==> config.mk <==
export PLATFORM = ihp-sg13g2
export DESIGN_NAME = keccak_digest_tx
export DESIGN_NICKNAME = d
export VERILOG_FILES = /design/src/rtl/keccak_pkg.sv /design/src/rtl/keccak_digest_tx.sv
export SDC_FILE = /design/constraint.sdc
export NUM_CORES = 1
export LEC_CHECK = 0
export CORE_AREA = 24 24 553 556
export CTS_CLUSTER_DIAMETER = 40
export DETAILED_ROUTE_END_ITERATION = 10
export DIE_AREA = 0 0 577 580
export DONT_BUFFER_PORTS = 1
export MAX_ROUTING_LAYER = Metal4
export SLEW_MARGIN = 5
export SYNTH_ARGS = -nofsm -noshare
export SYNTH_HDL_FRONTEND = slang
export SYNTH_SLANG_ARGS = --single-unit
==> constraint.sdc <==
create_clock -name clk -period 1.4 [get_ports clk]
set_clock_uncertainty 0.05 [all_clocks]
set_input_delay 0.14 -clock clk [delete_from_list [all_inputs] [get_ports clk]]
set_output_delay 0.14 -clock clk [all_outputs]
set_load 0.01 [all_outputs]
==> src/rtl/keccak_pkg.sv <==
// Shared Keccak types and helpers for the digest output path.
`timescale 1ns/1ps

package keccak_pkg;

  localparam int LANE_W = 64;
  localparam int STATE_DIM = 5;
  localparam int DIGEST_MAX_WORDS = 8;

  typedef logic [0:4][0:4][LANE_W-1:0] keccak_state_t;

  typedef enum logic [1:0] {
    SHA3_224 = 2'b00,
    SHA3_256 = 2'b01,
    SHA3_384 = 2'b10,
    SHA3_512 = 2'b11
  } sha3_mode_e;

  // Lanes streamed per digest; 224 uses four lanes with a half-filled tail.
  function automatic logic [3:0] mode_nwords(input sha3_mode_e m);
    logic [3:0] n;
    case (m)
      SHA3_224: n = 4'd4;
      SHA3_256: n = 4'd4;
      SHA3_384: n = 4'd6;
      default:  n = 4'd8;
    endcase
    return n;
  endfunction

  function automatic logic [63:0] bswap64(input logic [63:0] v);
    logic [63:0] r;
    r = '0;
    for (int i = 0; i < 8; i++) begin
      r[8*i +: 8] = v[56-8*i +: 8];
    end
    return r;
  endfunction

endpackage

==> src/rtl/keccak_digest_tx.sv <==
// Captures the final Keccak state and streams the SHA3 digest lanes as 64-bit words.
// Define KECCAK_DIGEST_BSWAP_EN to byte-reverse each lane so the first digest byte is out_data[63:56].
`timescale 1ns/1ps

module keccak_digest_tx
  import keccak_pkg::*;
#(
  parameter int WIDTH     = 64,
  parameter int MAX_WORDS = 8
) (
  input  logic                            clk,
  input  logic                            rst,
  input  logic                            st_valid,
  input  logic [0:4][0:4][WIDTH-1:0]      st_in,
  output logic                            st_ready,
  input  logic [1:0]                      mode,
  output logic [63:0]                     out_data,
  output logic [7:0]                      out_keep,
  output logic                            out_valid,
  input  logic                            out_ready,
  output logic                            out_last,
  output logic                            busy
);

  if (WIDTH != LANE_W) begin : g_width_check
    $error("keccak_digest_tx: only WIDTH=64 is supported");
  end
  if (MAX_WORDS != DIGEST_MAX_WORDS) begin : g_depth_check
    $error("keccak_digest_tx: MAX_WORDS must be 8");
  end

  typedef enum logic {
    ST_IDLE = 1'b0,
    ST_SEND = 1'b1
  } state_e;

  state_e                           state_q, state_d;
  logic [2:0]                       cnt_q, cnt_d;
  logic [3:0]                       nwords_q, nwords_d;
  sha3_mode_e                       mode_q, mode_d;
  logic [MAX_WORDS-1:0][WIDTH-1:0]  word_q, word_d;

  logic [MAX_WORDS-1:0][WIDTH-1:0]  cap_lane;
  logic [63:0]                      lane_out;
  logic [63:0]                      keep_mask;
  logic                             is_last;
  logic                             tail_224;
  logic                             unused_st_in;

  // Digest lane i sits at x = i % 5, y = i / 5 in the state array.
  for (genvar gi = 0; gi < MAX_WORDS; gi++) begin : g_lane
    assign cap_lane[gi] = st_in[gi % STATE_DIM][gi / STATE_DIM];
  end

  // Lanes beyond the eighth are never part of a digest.
  assign unused_st_in = ^st_in;

`ifdef KECCAK_DIGEST_BSWAP_EN
  localparam logic [7:0] TAIL_KEEP = 8'hF0;
  assign lane_out = bswap64(word_q[cnt_q]);
`else
  localparam logic [7:0] TAIL_KEEP = 8'h0F;
  assign lane_out = word_q[cnt_q];
`endif

  assign is_last  = (state_q == ST_SEND) && ({1'b0, cnt_q} == (nwords_q - 4'd1));
  assign tail_224 = is_last && (mode_q == SHA3_224);

  always_comb begin
    state_d  = state_q;
    cnt_d    = cnt_q;
    nwords_d = nwords_q;
    mode_d   = mode_q;
    word_d   = word_q;
    case (state_q)
      ST_IDLE: begin
        if (st_valid) begin
          word_d   = cap_lane;
          mode_d   = sha3_mode_e'(mode);
          nwords_d = mode_nwords(sha3_mode_e'(mode));
          cnt_d    = 3'd0;
          state_d  = ST_SEND;
        end
      end
      ST_SEND: begin
        if (out_ready) begin
          if (is_last) begin
            cnt_d   = 3'd0;
            state_d = ST_IDLE;
          end else begin
            cnt_d = cnt_q + 3'd1;
          end
        end
      end
      default: state_d = ST_IDLE;
    endcase
  end

  always_ff @(posedge clk) begin
    if (rst) begin
      state_q  <= ST_IDLE;
      cnt_q    <= 3'd0;
      nwords_q <= 4'd0;
      mode_q   <= SHA3_224;
      word_q   <= '0;
    end else begin
      state_q  <= state_d;
      cnt_q    <= cnt_d;
      nwords_q <= nwords_d;
      mode_q   <= mode_d;
      word_q   <= word_d;
    end
  end

  always_comb begin
    out_keep = 8'h00;
    if (state_q == ST_SEND) begin
      out_keep = tail_224 ? TAIL_KEEP : 8'hFF;
    end
  end

  // Unused bytes of a truncated word are forced to zero; idle output is all-zero.
  for (genvar gi = 0; gi < 8; gi++) begin : g_keep_mask
    assign keep_mask[8*gi +: 8] = {8{out_keep[gi]}};
  end

  assign out_data  = lane_out & keep_mask;
  assign out_valid = (state_q == ST_SEND);
  assign out_last  = is_last;
  assign busy      = (state_q == ST_SEND);
  assign st_ready  = (state_q == ST_IDLE) && !rst;

endmodule

* Yosys cells after proc, flatten, opt, wreduce, memory -nomap -nowiden *
Index checks and enable logic that the tools add are counted.

storage, ports and cells
  flip-flop bits (word level) = 522
  logic and storage cells = 44
  input bits = 1606
  output and inout bits = 76
  bits in writable memories = 0
  bits in latches = 0
  bits in read-only memories = 0
  memories kept = 0

operators by class
  reductions and logical operators = 9
  $lt $le $gt $ge = 1
  multiplexer cells = 13
  bitwise logic cells = 2
  shifts and indexed selects = 0
  add/sub/neg operators = 2
  eq/ne operators = 5
  multipliers = 0
  div/mod/pow operators = 0

operator list
  kind                                                        count
  binary-select mux 64 bit (select 3 bit)                     1
  AND 64 bit                                                  1
  two-way mux 64 bit                                          1
  two-way mux 8 bit                                           2
  two-way mux 3 bit                                           3
  one-hot mux 4 bit (2 select lines)                          1
  one-hot mux 3 bit (2 select lines)                          1
  equality test 3 x 4 -> 1 bit                                1
  logical NOT 2 bit                                           2
  less-than comparator 3 x 4 -> 1 bit, second input constant  1
  inequality test 2 bit, second input constant                2
  AND reduction 2 bit                                         2
  subtractor 4 x 1 -> 4 bit, second input constant            1
  adder 3 x 1 -> 3 bit, second input constant                 1
  logical AND 1 bit                                           3
  two-way mux 1 bit                                           3
  equality test 2 x 1 -> 1 bit, second input constant         1
  equality test 2 bit, second input constant                  1
  one-hot mux 1 bit (2 select lines)                          1
  OR reduction 2 bit                                          1
  logical NOT 1 bit                                           1
  inverter 1 bit                                              1

* Depth between registers and ports, before layout *
Gate-level depths: netlist of the first run.

  depth in word-level cells = 7
  gate-level depth with buffers = 9
  gate-level depth less buffers = 5

* Least setup slack after synthesis of the first run *
Ideal clock, no wire load.

  kind = register to output
  start point = register cnt_q[1]
  end point = output out_keep[5]
  arrival = 992 ps
  path buffers = 4
  required time = 1210 ps
  stages on the path, launching flop included = 10
  slack = 218 ps
  cell sequence = dfrbpq_1 -> buf_16 -> nor2b_2 -> a22oi_1 -> nand3b_1 -> nand3_1 -> buf_8 -> buf_16 -> inv_1 -> buf_1

on the way
  word-level cells in the longest chain between the ends = 5

ends and longest elaborated chain
  element                       line                     source
  from (decl)                   keccak_digest_tx.sv:38   logic [2:0] cnt_q, cnt_d;
  from (signal assigned)        keccak_digest_tx.sv:108  cnt_q <= cnt_d;
  equality test 3 x 4 -> 1 bit  keccak_digest_tx.sv:66   assign is_last = (state_q == ST_SEND) && ({1'b0, cnt_q} == (nwords_q - 4'd1));
  logical AND 1 bit             keccak_digest_tx.sv:66
  logical AND 1 bit             keccak_digest_tx.sv:67   assign tail_224 = is_last && (mode_q == SHA3_224);
  two-way mux 8 bit             keccak_digest_tx.sv:118  out_keep = tail_224 ? TAIL_KEEP : 8'hFF;
  two-way mux 8 bit             keccak_digest_tx.sv:117  if (state_q == ST_SEND) begin
  to (decl)                     keccak_digest_tx.sv:18   output logic [7:0] out_keep,

Every way passes these cells.

* Final worst setup path of the first run *
  start point = register cnt_q[1]
  end point = output out_data[47]

on the way
  word-level cells in the longest chain between the ends = 6
  elaborated cells between the ends (all ways) = 8
  those cells by class = eq/ne: 1; mux: 4; bitwise: 1; reduce/logical: 2

ends and longest elaborated chain
  element                       line                     source
  equality test 3 x 4 -> 1 bit  keccak_digest_tx.sv:66
  logical AND 1 bit             keccak_digest_tx.sv:66
  logical AND 1 bit             keccak_digest_tx.sv:67
  two-way mux 8 bit             keccak_digest_tx.sv:118
  two-way mux 8 bit             keccak_digest_tx.sv:117
  AND 64 bit *                  keccak_digest_tx.sv:127  assign out_data = lane_out & keep_mask;
  to (decl)                     keccak_digest_tx.sv:17   output logic [63:0] out_data,

Every way passes the cells marked *; elsewhere a longest branch is shown, timed or not. The select of a mux whose other input is x is not followed.

==> key figures, run 1 <==
Logic synthesis
  – Seq cells post-synth: 521
  – Synth top area cells: dfrbpq_1, nand2_1, a21oi_1
  – Average instance area after synthesis: 18.19 µm²
  – Fraction of the yosys area taken by sequential cells: 0.5346
  – Number of instances in the synthesized netlist: 2,625
  – Unique cell type count in the Yosys netlist: 26
  – Synthesized cell area: 47,750 µm²
  – Area share of the leading cell type in the synthesized netlist: 0.5346
  – Largest area contributor in the synthesized netlist: dfrbpq_1
  – Number of warnings issued by yosys: 1

Detailed routing
  – Average wire length per cell after detail routing: 42.05 µm
  – Total vias in the final route: 24,061
  – Routed length on Metal4: 6.873 mm
  – Detailed-routed wire length on Metal3: 83.84 mm
  – Via/cell ratio: 5.819
  – Metal2 Wirelength: 83.18 mm
  – Initial drt markers: 1,520
  – Total wire length after detailed routing: 173.9 mm
  – Post-route antenna net violation count: 0
  – Number of iterations in the first detailed-routing pass: 5
  – DRC violations left: 0

STA
  – Final min period: 1641 ps
  – Number of max-fanout violations in the final report: 3
  – Setup violators final: 71
  – FMAX: 609.4 MHz
  – Period utilization: 1.172
  – Unrepaired setup endpoints after global routing: true
  – Final TNS setup: -11,550 ps
  – Final count of pins violating max slew: 0
  – Worst-Margin Slew: 564.7 ps
  – Worst relative slew slack: 0.7748
  – Worst hold margin: -105.6 ps
  – Min setup slack post-route: -241.0 ps
  – Final hold vios: 57

Clocking
  – Maximum count of clock buffers along a single path: 3
  – Clock transition at the registers of the reported paths: 20 ps
  – Total number of H-tree levels: 4
  – Root buffer cell: buf_16
  – Number of clock sinks: 521
  – Clock latency at the later pin of the worst-skew pair: 340 ps
  – Num CTS Buffers: 127
  – Clock tree from TritonCTS: built

Job
  – Maxcap violations: 0

Worst setup path
  – Critical Path RT: 1210 ps
  – Type of the worst setup path: flip-flop to output pin
  – Endpoint of the most critical setup path: out_data[47]
  – RR Startpoint: busy
  – Critical path launch point: cnt_q[1]
  – Max FO, Critical Path: 8
  – Critical path launch point type: flip-flop
  – Worst reg2reg endpoint: word_q[225]
  – Worst Setup End Kind: output pin
  – R2r setup slk: 90 ps
  – Arrival time reported for the critical path endpoint: 1450 ps
  – Cell count of the worst reg-to-reg path: 8

Global routing
  – Largest net degree at the start of global routing: 523
  – Global-route wire length before repair: 229.1 mm
  – Aggregate global routing overflow: 0
  – Initial antenna violation count: 49
  – Overall routing resource usage: 0.08686
  – Number of global-route vias before repair: 24,854

Die
  – Num tapcells: 0
  – Die Span Y: 580 µm
  – IO Pins: 1,682
  – Floorplan die width: 577 µm
  – Num rows: 140
  – Core area: 279,900 µm²
  – Initial cell density of the core: 0.1706
  – Die ar.: 334,700 µm²

Finish
  – Final design utilization: 0.2573
  – Syn-to-layout area delta: 50.85%
  – Nets@finish: 5,602
  – Layout cell share with drive strength beyond 1: 0.1290
  – Most common cell after layout, fill and taps aside: nand2_1
  – Post-route insts no fill: 4,135
  – Most used cells in the layout excluding fill and tap cells: nand2_1, dlygate4sd3_1, a21oi_1, tiehi, dfrbpq_1

Status
  – Outcome: finished, violations left
  – Violations in the final reports: negative hold slack, max-fanout violations, negative setup slack

Place
  – HPWL after detailed placement: 128.4 mm
  – Input/output buffers: 0
  – Number of cells in the design after placement: 3,244
  – DP Worst Slack: -729.7 ps
  – Routability-driven placement congestion ratio: 0.7327

Power and ir drop
  – Power density normalized to cell area: 663.6 nW/µm²
  – Worst vdd ir: 0.01539 V
  – Static power due to leakage: 13,680 nW

Min path
  – Type of the tightest min-delay check: input pin to flip-flop
routing by layer:
metal / vias to the layer above / part of all wire / global-route usage
Metal4: 0 / 0.040 / 0.002308
Metal2: 11386 / 0.48 / 0.1382
Metal3: 914 / 0.48 / 0.1136
Metal5: - / 0 / -
Metal1: 11761 / - / -
cells by family (layout without fill, tap and decap cells):
| group | Yosys count | count (layout) | share of synthesized area |
|---|---|---|---|
| xor gates and xnor gates | 2 | 2 | 0.0006080 |
| muxes | 161 | 161 | 0.1147 |
| other | 1 | 572 | 0.0001520 |
| and+or+nand+nor | 1152 | 1152 | 0.1808 |
| DFF | 521 | 521 | 0.5346 |
| buffers and inverters | 234 | 1173 | 0.06384 |
| AOI/OAI and AO/OA | 554 | 554 | 0.1053 |
metrics by stage:
stage	power [mW]	hold WS [ps]	instance area [µm²]
2_1_floorplan	23.29	195.8	51520
3_3_place_gp	23.94	200.3	52510
3_5_place_dp	24.00	201.1	52530
4_1_cts	47.50	-132.9	70180
5_1_grt	48.99	0.2560	72010
6_report	47.80	-105.6	72020
state kept, by name, indices dropped and copies added, names as in the netlist:
register / count
busy: 1
mode_q: 2
word_q: 512
cnt_q: 3
nwords_q: 3
cells in the mapped netlist, drive strengths merged:
cell type / number
xor2: 2
mux2: 33
nor2: 36
a22oi: 1
nand4: 1
buf: 232
a21oi: 551
dfrbpq: 521
nand2b: 2
and2: 32
nor4: 2
nor2b: 38
nand3: 5
inv: 2
nand2: 1032
nor3: 2
tiehi: 1
nand3b: 2
o21ai: 2
mux4: 128
cell type report:
type / instances / area (µm²)
fill: 18329 / 207900
multi-input combinational: 1869 / 19470
antenna: 51 / 277.6
sequential: 521 / 25530
clock buffer: 159 / 6864
clock inverter: 58 / 451.8
inverter: 2 / 23.59
timing repair buffer: 954 / 15630
tie: 521 / 3781
power breakdown:
group | switching (mW) | internal (mW)
logic | 1.82 | 2.15
clock network | 6.53 | 15.8
registers | 0.301 | 21.1
repair_timing:
item | 4_1_cts | 5_1_grt
resized for setup | 195 | 42
endpoints found under the hold margin | 520 | 183
setup buffers | 32 | 22
hold buffers | 518 | 63
pin swaps | 37 | 9
setup endpoints to repair | 78 | 156
how the worst min path moves through the flow:
stage                start           to  slack, ps  depth (start not counted)
5_1_grt        st_in[1163]  word_q[395]        0.3                          3
3_3_place_gp    st_in[284]  word_q[284]        200                          2
4_1_cts                rst  word_q[356]       -130                          1
3_5_place_dp   st_in[1576]   word_q[40]        200                          2
6_report               rst  word_q[478]       -110                          1
2_1_floorplan      mode[0]    mode_q[0]        200                          2
critical path: stages (launching register included):
cell and delay, ps:
dfrbpq_1 170, buf_8 100, buf_16 90, buf_16 70
buf_16 70, buf_16 80, mux4_1 190, nor2b_2 110
a21oi_2 40, nor2_2 80, buf_2 100
No activity file was read; power rests on OpenSTA's default activity.
==> run 2, diff against run 1 <==
--- a/config.mk
+++ b/config.mk
@@ -11,6 +11,7 @@
 export DIE_AREA = 0 0 577 580
 export DONT_BUFFER_PORTS = 1
 export MAX_ROUTING_LAYER = Metal4
+export PLACE_DENSITY = 0.3
 export SLEW_MARGIN = 5
 export SYNTH_ARGS = -nofsm -noshare
 export SYNTH_HDL_FRONTEND = slang
==> run 2 against run 1 <==
Compared with the run above:
- the flow still finishes with violations (negative hold slack, max-fanout violations, negative setup slack)
- clock power increased by 53%
- register-to-register slack got worse by 250 ps
- clock-buffer cell count increased by 91
- cell count increased by 2.5%
- flip-flop and latch count unchanged
- die area unchanged
- final area increased by 5.9%
- global-route usage increased by 0.13 points
- critical endpoint is now out_data[26]
- largest power group unchanged
- highest routed layer unchanged
==> key figures, run 2 (synthesized netlist as in run 1, its figures left out) <==
Die
  – Initial cell density of the core: 0.1706 (unchanged)
  – Floorplan die width: 577 µm (unchanged)
  – Die ar.: 334,700 µm² (unchanged)
  – Num rows: 140 (unchanged)
  – IO Pins: 1,682 (unchanged)
  – Die Span Y: 580 µm (unchanged)
  – Num tapcells: 0 (unchanged)
  – Core area: 279,900 µm² (unchanged)

Worst setup path
  – Worst path cell trace: buf_16 -> buf_1 -> buf_8 -> buf_16 -> mux4_1 -> mux2_1 -> and2_2 (was buf_8 -> buf_16 -> buf_16 -> buf_16 -> buf_16 -> mux4_1 -> nor2b_2 -> a21oi_2 -> nor2_2 -> buf_2)
  – Worst reg2reg endpoint: cnt_q[1] (was word_q[225])
  – Max FO, Critical Path: 8 (unchanged)
  – Type of the worst setup path: flip-flop to output pin (unchanged)
  – RR Startpoint: cnt_q[1] (was busy)
  – Cell count of the worst reg-to-reg path: 15 (was 8)
  – Critical Path RT: 1210 ps (about the same)
  – Arrival time reported for the critical path endpoint: 1500 ps (was 1450 ps)
  – Critical path launch point type: flip-flop (unchanged)
  – CP max-delay cell: mux4_1 (unchanged)
  – R2r setup slk: -160 ps (was 90 ps)
  – Largest stage delay on the critical path: 240 ps (was 190 ps)
  – Worst Setup End Kind: output pin (unchanged)
  – Cell seen most often among critical-path stages: buf_16 (unchanged)

STA
  – Worst-Margin Slew: 653.7 ps (was 564.7 ps)
  – Unrepaired setup endpoints after global routing: true (unchanged)
  – Final count of pins violating max slew: 0 (unchanged)
  – FMAX: 591.4 MHz (was 609.4 MHz)
  – Final hold vios: 7 (was 57)
  – Period utilization: 1.208 (was 1.172)
  – Setup violators final: 72 (was 71)
  – Min setup slack post-route: -291.0 ps (was -241.0 ps)
  – Worst relative slew slack: 0.7393 (was 0.7748)
  – Number of max-fanout violations in the final report: 6 (was 3)
  – Final min period: 1691 ps (was 1641 ps)
  – Worst hold margin: -41.20 ps (was -105.6 ps)

Min path
  – Terminating pin of the worst hold path: word_q[487] (was word_q[478])
  – Startpoint of the worst hold path: rst (unchanged)
  – Hold Path Stages: 2 (was 1)
  – Type of the tightest min-delay check: input pin to flip-flop (unchanged)

Global routing
  – Global-route wire length before repair: 230.2 mm (was 229.1 mm)
  – Number of global-route vias before repair: 25,135 (was 24,854)
  – Largest net degree at the start of global routing: 523 (unchanged)
  – Initial antenna violation count: 20 (was 49)
  – Overall routing resource usage: 0.08814 (was 0.08686)
  – Aggregate global routing overflow: 0 (unchanged)

Clocking
  – Total number of H-tree levels: 5 (was 4)
  – Maximum count of clock buffers along a single path: 4 (was 3)
  – Num CTS Buffers: 230 (was 127)
  – Clock tree from TritonCTS: built (unchanged)
  – Clock latency at the later pin of the worst-skew pair: 420 ps (was 340 ps)
  – Clock transition at the registers of the reported paths: 20 ps (about the same)
  – Root buffer cell: buf_16 (unchanged)
  – Number of clock sinks: 521 (unchanged)

Status
  – Violations in the final reports: negative hold slack, max-fanout violations, negative setup slack (unchanged)
  – Outcome: finished, violations left (unchanged)

Place
  – Input/output buffers: 0 (unchanged)
  – HPWL after detailed placement: 132.7 mm (was 128.4 mm)
  – Number of cells in the design after placement: 3,252 (was 3,244)
  – DP Worst Slack: -100.8 ps (was -729.7 ps)
  – Routability-driven placement congestion ratio: 0.7019 (was 0.7327)

Finish
  – Most common cell after layout, fill and taps aside: nand2_1 (unchanged)
  – Post-route insts no fill: 4,240 (was 4,135)
  – Largest register FFs: 512 (unchanged)
  – Nets@finish: 5,704 (was 5,602)
  – Register name with the most flops: word_q (unchanged)
  – Syn-to-layout area delta: 59.73% (was 50.85%)
  – Largest registers: word_q x512, cnt_q x3, nwords_q x3 (unchanged)
  – Layout cell share with drive strength beyond 1: 0.1540 (was 0.1290)
  – Most used cells in the layout excluding fill and tap cells: nand2_1, dlygate4sd3_1, a21oi_1, tiehi, dfrbpq_1 (unchanged)

Power and ir drop
  – Reg power frac: 0.359 (was 0.449)
  – Worst vdd ir: 0.03180 V (was 0.01539 V)
  – Part of the total power dissipated in combinational logic: 0.067 (was 0.083)
  – Static power due to leakage: 13,430 nW (was 13,680 nW)
  – Total net switching power: 10.70 mW (was 8.646 mW)
  – Switching fraction of total power: 0.1791 (was 0.1809)
  – Clock Power Share: 0.574 (was 0.468)
  – Power density normalized to cell area: 783.3 nW/µm² (was 663.6 nW/µm²)
  – Cell-internal power: 49.02 mW (was 39.14 mW)

Detailed routing
  – Via/cell ratio: 5.276 (was 5.819)
  – DRC violations left: 0 (unchanged)
  – Post-route antenna net violation count: 0 (unchanged)
  – Number of iterations in the first detailed-routing pass: 4 (was 5)
  – Total vias in the final route: 22,372 (was 24,061)
  – Average wire length per cell after detail routing: 40.03 µm (was 42.05 µm)
  – Initial drt markers: 743 (was 1,520)
  – Total wire length after detailed routing: 169.7 mm (was 173.9 mm)

Job
  – Maxcap violations: 0 (unchanged)
==> run 2: changes by cell type in the layout (fill, tap and decap cells not counted), sizes merged <==
cell / before / now
inv: 60 / 107
dlygate4sd3: 578 / 573
antennanp: 51 / 19
dlygate4sd2: 1 / 0
buf: 534 / 630
==> run 2: worst max-delay path: cells and delay by family (launching register included) <==
family,cells,cell delay (ps)
flip-flops,1,200
AND/OR/NAND/NOR,1,110
multiplexers,2,400
buffers and inverters,4,370
==> run 2: how the worst max path moves through the flow <==
stage               slack [ps]  cells after the start            to      from
finish                    -290                      7  out_data[26]  cnt_q[1]
global route              -570                      9  out_data[59]  cnt_q[1]
CTS                       -480                      5  out_data[14]  cnt_q[0]
detailed placement        -100                      8  out_data[59]  cnt_q[1]
global placement          -170                      1    word_q[68]       rst
floorplan                  220                      9   out_keep[5]  cnt_q[1]
==> run 2: what timing repair did <==
action | 4_1_cts | 5_1_grt
resized for setup | 122 | 55
hold endpoints to repair | 521 | 96
setup buffers | 18 | 21
pin swaps | 33 | 12
endpoints found under the setup margin | 93 | 242
cloned | 0 | 1
hold buffers | 546 | 28
==> run 2: power by group through the flow <==
stage                     clock (mW)  combinational (mW)  sequential, mW
final                           34.3                4.00            21.5
after global routing            35.5                4.46            21.5
after CTS                       34.6                3.86            21.5
after detailed placement           0                2.68            21.6
after global placement             0                2.69            21.6
after floorplan                    0                1.84            21.5
==> run 2: final cells by class <==
cell class | count | area, µm²
diodes | 19 | 103.4
clock inverters | 105 | 660.4
fillers | 18598 | 203700
inverters | 2 | 16.33
clock buffers | 250 | 11140
flip-flops and latches | 521 | 25530
repair buffers | 953 | 15700
tie cells | 521 | 3781
multi-input cells | 1869 | 19330
==> run 2: metal layers <==
| metal | GRT usage | share of wire | vias to the layer above | wire length [µm] |
|---|---|---|---|---|
| Metal1 | - | - | 12029 | - |
| Metal2 | 0.1409 | 0.50 | 10238 | 85170 |
| Metal3 | 0.1166 | 0.49 | 105 | 83960 |
| Metal4 | 0 | 0.0035 | 0 | 598 |
| Metal5 | - | 0 | - | 0 |
==> run 2: stage by stage <==
step / instance area, µm² / hold slack (ps) / utilization / power (mW) / TNS (ps)
floorplan: 51520 / 195.8 / - / 23.29 / 0
global placement: 53210 / 199.8 / 0.1901 / 24.31 / -14700
detailed placement: 53210 / 201.3 / 0.1901 / 24.30 / -2184
CTS: 75060 / -193.0 / 0.2681 / 59.95 / -29080
global route: 76250 / 0.1616 / 0.2724 / 61.50 / -36490
finish: 76260 / -41.20 / 0.2724 / 59.74 / -16700
==> run 3, diff against run 2 <==
--- a/config.mk
+++ b/config.mk
@@ -12,7 +12,8 @@
 export DONT_BUFFER_PORTS = 1
 export MAX_ROUTING_LAYER = Metal4
 export PLACE_DENSITY = 0.3
-export SLEW_MARGIN = 5
+export RECOVER_POWER = 100
+export SLEW_MARGIN = 20
 export SYNTH_ARGS = -nofsm -noshare
 export SYNTH_HDL_FRONTEND = slang
 export SYNTH_SLANG_ARGS = --single-unit
==> run 3 against run 2 <==
Compared with the run above:
- first-iteration DRC count decreased by 1.9%
- critical endpoint unchanged
- register-to-register slack about the same
- non-clock buffer count decreased by 1
- clock power about the same
- the run ends with max-fanout violations, negative setup slack unresolved
- total power about the same
- via count decreased by 0.23%
- combinational power about the same
==> key figures, run 3 (synthesized netlist as in run 1, its figures left out) <==
Detailed routing
  – Total wire length after detailed routing: 168.6 mm (was 169.7 mm)
  – Post-route antenna net violation count: 0 (unchanged)
  – Via/cell ratio: 5.267 (was 5.276)
  – Total vias in the final route: 22,321 (was 22,372)
  – DRC violations left: 0 (unchanged)
  – Average wire length per cell after detail routing: 39.79 µm (was 40.03 µm)
  – Initial drt markers: 729 (was 743)
  – Number of iterations in the first detailed-routing pass: 4 (unchanged)

Job
  – Maxcap violations: 0 (unchanged)

STA
  – Worst hold margin: 153.0 ps (was -41.20 ps)
  – Final count of pins violating max slew: 0 (unchanged)
  – Unrepaired setup endpoints after global routing: true (unchanged)
  – Final min period: 1704 ps (was 1691 ps)
  – Final TNS setup: -18,890 ps (was -16,700 ps)
  – Setup violators final: 138 (was 72)
  – Worst-Margin Slew: 651.9 ps (was 653.7 ps)
  – Worst relative slew slack: 0.7400 (was 0.7393)
  – Final hold vios: 0 (was 7)
  – Period utilization: 1.217 (was 1.208)
  – Number of max-fanout violations in the final report: 3 (was 6)
  – FMAX: 586.9 MHz (was 591.4 MHz)
  – Min setup slack post-route: -304.0 ps (was -291.0 ps)

Clocking
  – Clock latency at the later pin of the worst-skew pair: 420 ps (about the same)
  – Root buffer cell: buf_16 (unchanged)
  – Num CTS Buffers: 230 (unchanged)
  – Clock tree from TritonCTS: built (unchanged)
  – Clock transition at the registers of the reported paths: 20 ps (about the same)
  – Maximum count of clock buffers along a single path: 4 (unchanged)
  – Number of clock sinks: 521 (unchanged)
  – Total number of H-tree levels: 5 (unchanged)

Worst setup path
  – R2r setup slk: -160 ps (about the same)
  – Arrival time reported for the critical path endpoint: 1510 ps (was 1500 ps)
  – Worst Setup End Kind: output pin (unchanged)
  – Max FO, Critical Path: 8 (unchanged)
  – Critical Path RT: 1210 ps (about the same)
  – Type of the worst setup path: flip-flop to output pin (unchanged)
  – Critical path launch point type: flip-flop (unchanged)

Global routing
  – Initial antenna violation count: 20 (unchanged)
  – Aggregate global routing overflow: 0 (unchanged)
  – Largest net degree at the start of global routing: 523 (unchanged)
  – Overall routing resource usage: 0.08814 (unchanged)
  – Global-route wire length before repair: 230.2 mm (unchanged)
  – Number of global-route vias before repair: 25,135 (unchanged)

Finish
  – Largest register FFs: 512 (unchanged)
  – Total non-filler cell area in the finished layout: 76,170 µm² (was 76,260 µm²)
  – Final design utilization: 0.2721 (was 0.2724)
  – Multi-input gate area: 19,340 µm² (was 19,330 µm²)
  – Post-route insts no fill: 4,238 (was 4,240)
  – Nets@finish: 5,703 (was 5,704)
  – Largest registers: word_q x512, cnt_q x3, nwords_q x3 (unchanged)
  – Most used cells in the layout excluding fill and tap cells: nand2_1, dlygate4sd3_1, a21oi_1, tiehi, dfrbpq_1 (unchanged)
  – Syn-to-layout area delta: 59.54% (was 59.73%)
  – Fillcell total: 18,603 (was 18,598)
  – Area of all sequential standard cells: 25,530 µm² (unchanged)
  – Most common cell after layout, fill and taps aside: nand2_1 (unchanged)
  – Register name with the most flops: word_q (unchanged)
  – Layout cell share with drive strength beyond 1: 0.1538 (was 0.1540)

Power and ir drop
  – Clock Power Share: 0.574 (about the same)
  – Part of the total power dissipated in combinational logic: 0.067 (about the same)
  – Power density normalized to cell area: 784.0 nW/µm² (was 783.3 nW/µm²)
  – Total power: 59.72 mW (was 59.74 mW)
  – Total net switching power: 10.69 mW (was 10.70 mW)
  – Reg power frac: 0.359 (about the same)
  – Cell-internal power: 49.01 mW (was 49.02 mW)
  – Switching fraction of total power: 0.1791 (about the same)
  – Worst vdd ir: 0.03172 V (was 0.03180 V)
  – Static power due to leakage: 13,430 nW (about the same)

Die
  – Num tapcells: 0 (unchanged)
  – Initial cell density of the core: 0.1706 (unchanged)
  – Die Span Y: 580 µm (unchanged)
  – Num rows: 140 (unchanged)
  – Floorplan die width: 577 µm (unchanged)
  – IO Pins: 1,682 (unchanged)
  – Die ar.: 334,700 µm² (unchanged)
  – Core area: 279,900 µm² (unchanged)

Place
  – HPWL after detailed placement: 132.7 mm (unchanged)
  – DP Worst Slack: -100.8 ps (unchanged)
  – Routability-driven placement congestion ratio: 0.7019 (unchanged)
  – Number of cells in the design after placement: 3,252 (unchanged)
  – Input/output buffers: 0 (unchanged)
  – Standard cell area after detailed placement: 53,210 µm² (unchanged)

Status
  – Violations in the final reports: max-fanout violations, negative setup slack (was negative hold slack, max-fanout violations, negative setup slack)
  – Outcome: finished, violations left (unchanged)

Min path
  – Type of the tightest min-delay check: input pin to flip-flop (unchanged)
-- run 3: area by class of cell --
| type | count | area share |
|---|---|---|
| clock buffers | 250 | 0.1463 |
| repair buffers | 952 | 0.2048 |
| inverters | 2 | 0.0002144 |
| tie cells | 521 | 0.04964 |
| multi-input cells | 1869 | 0.2539 |
| flip-flops and latches | 521 | 0.3352 |
| clock inverters | 105 | 0.008670 |
| diodes | 18 | 0.001286 |
-- run 3: what timing repair did --
item                                   4_1_cts  5_1_grt
endpoints found under the hold margin      521       93
hold buffers                               546       28
setup buffers                               18       21
gates resized for setup                    122       56
setup endpoints to repair                   93      214
pin swaps                                   33       12
-- run 3: path summary, 6_finish.rpt --
check	start	endpoint	cells after the start
worst max-delay path	cnt_q[1]	out_data[26]	7
worst min-delay path	st_in[1481]	word_q[329]	3
worst max register to register	cnt_q[1]	cnt_q[1]	15
worst min register to register	word_q[123]	word_q[123]	2
-- run 3: critical path, cell delays in order (launching register included) --
cell	delay, ps
dfrbpq_2	200
buf_16	90
buf_1	90
buf_8	100
buf_16	90
mux4_1	240
mux2_1	170
and2_2	120
-- run 3: power by group through the flow --
stage | logic (mW) | registers, mW | clock network [mW]
6_report | 3.99 | 21.5 | 34.3
5_1_grt | 4.45 | 21.5 | 35.5
4_1_cts | 3.86 | 21.5 | 34.6
3_5_place_dp | 2.68 | 21.6 | 0
3_3_place_gp | 2.69 | 21.6 | 0
2_1_floorplan | 1.84 | 21.5 | 0
-- run 3: routing by layer --
layer / share of wire / routed length [µm] / GRT usage
Metal5: 0 / 0 / -
Metal4: 0.0048 / 807 / 0
Metal3: 0.49 / 83320 / 0.1166
Metal2: 0.50 / 84510 / 0.1409
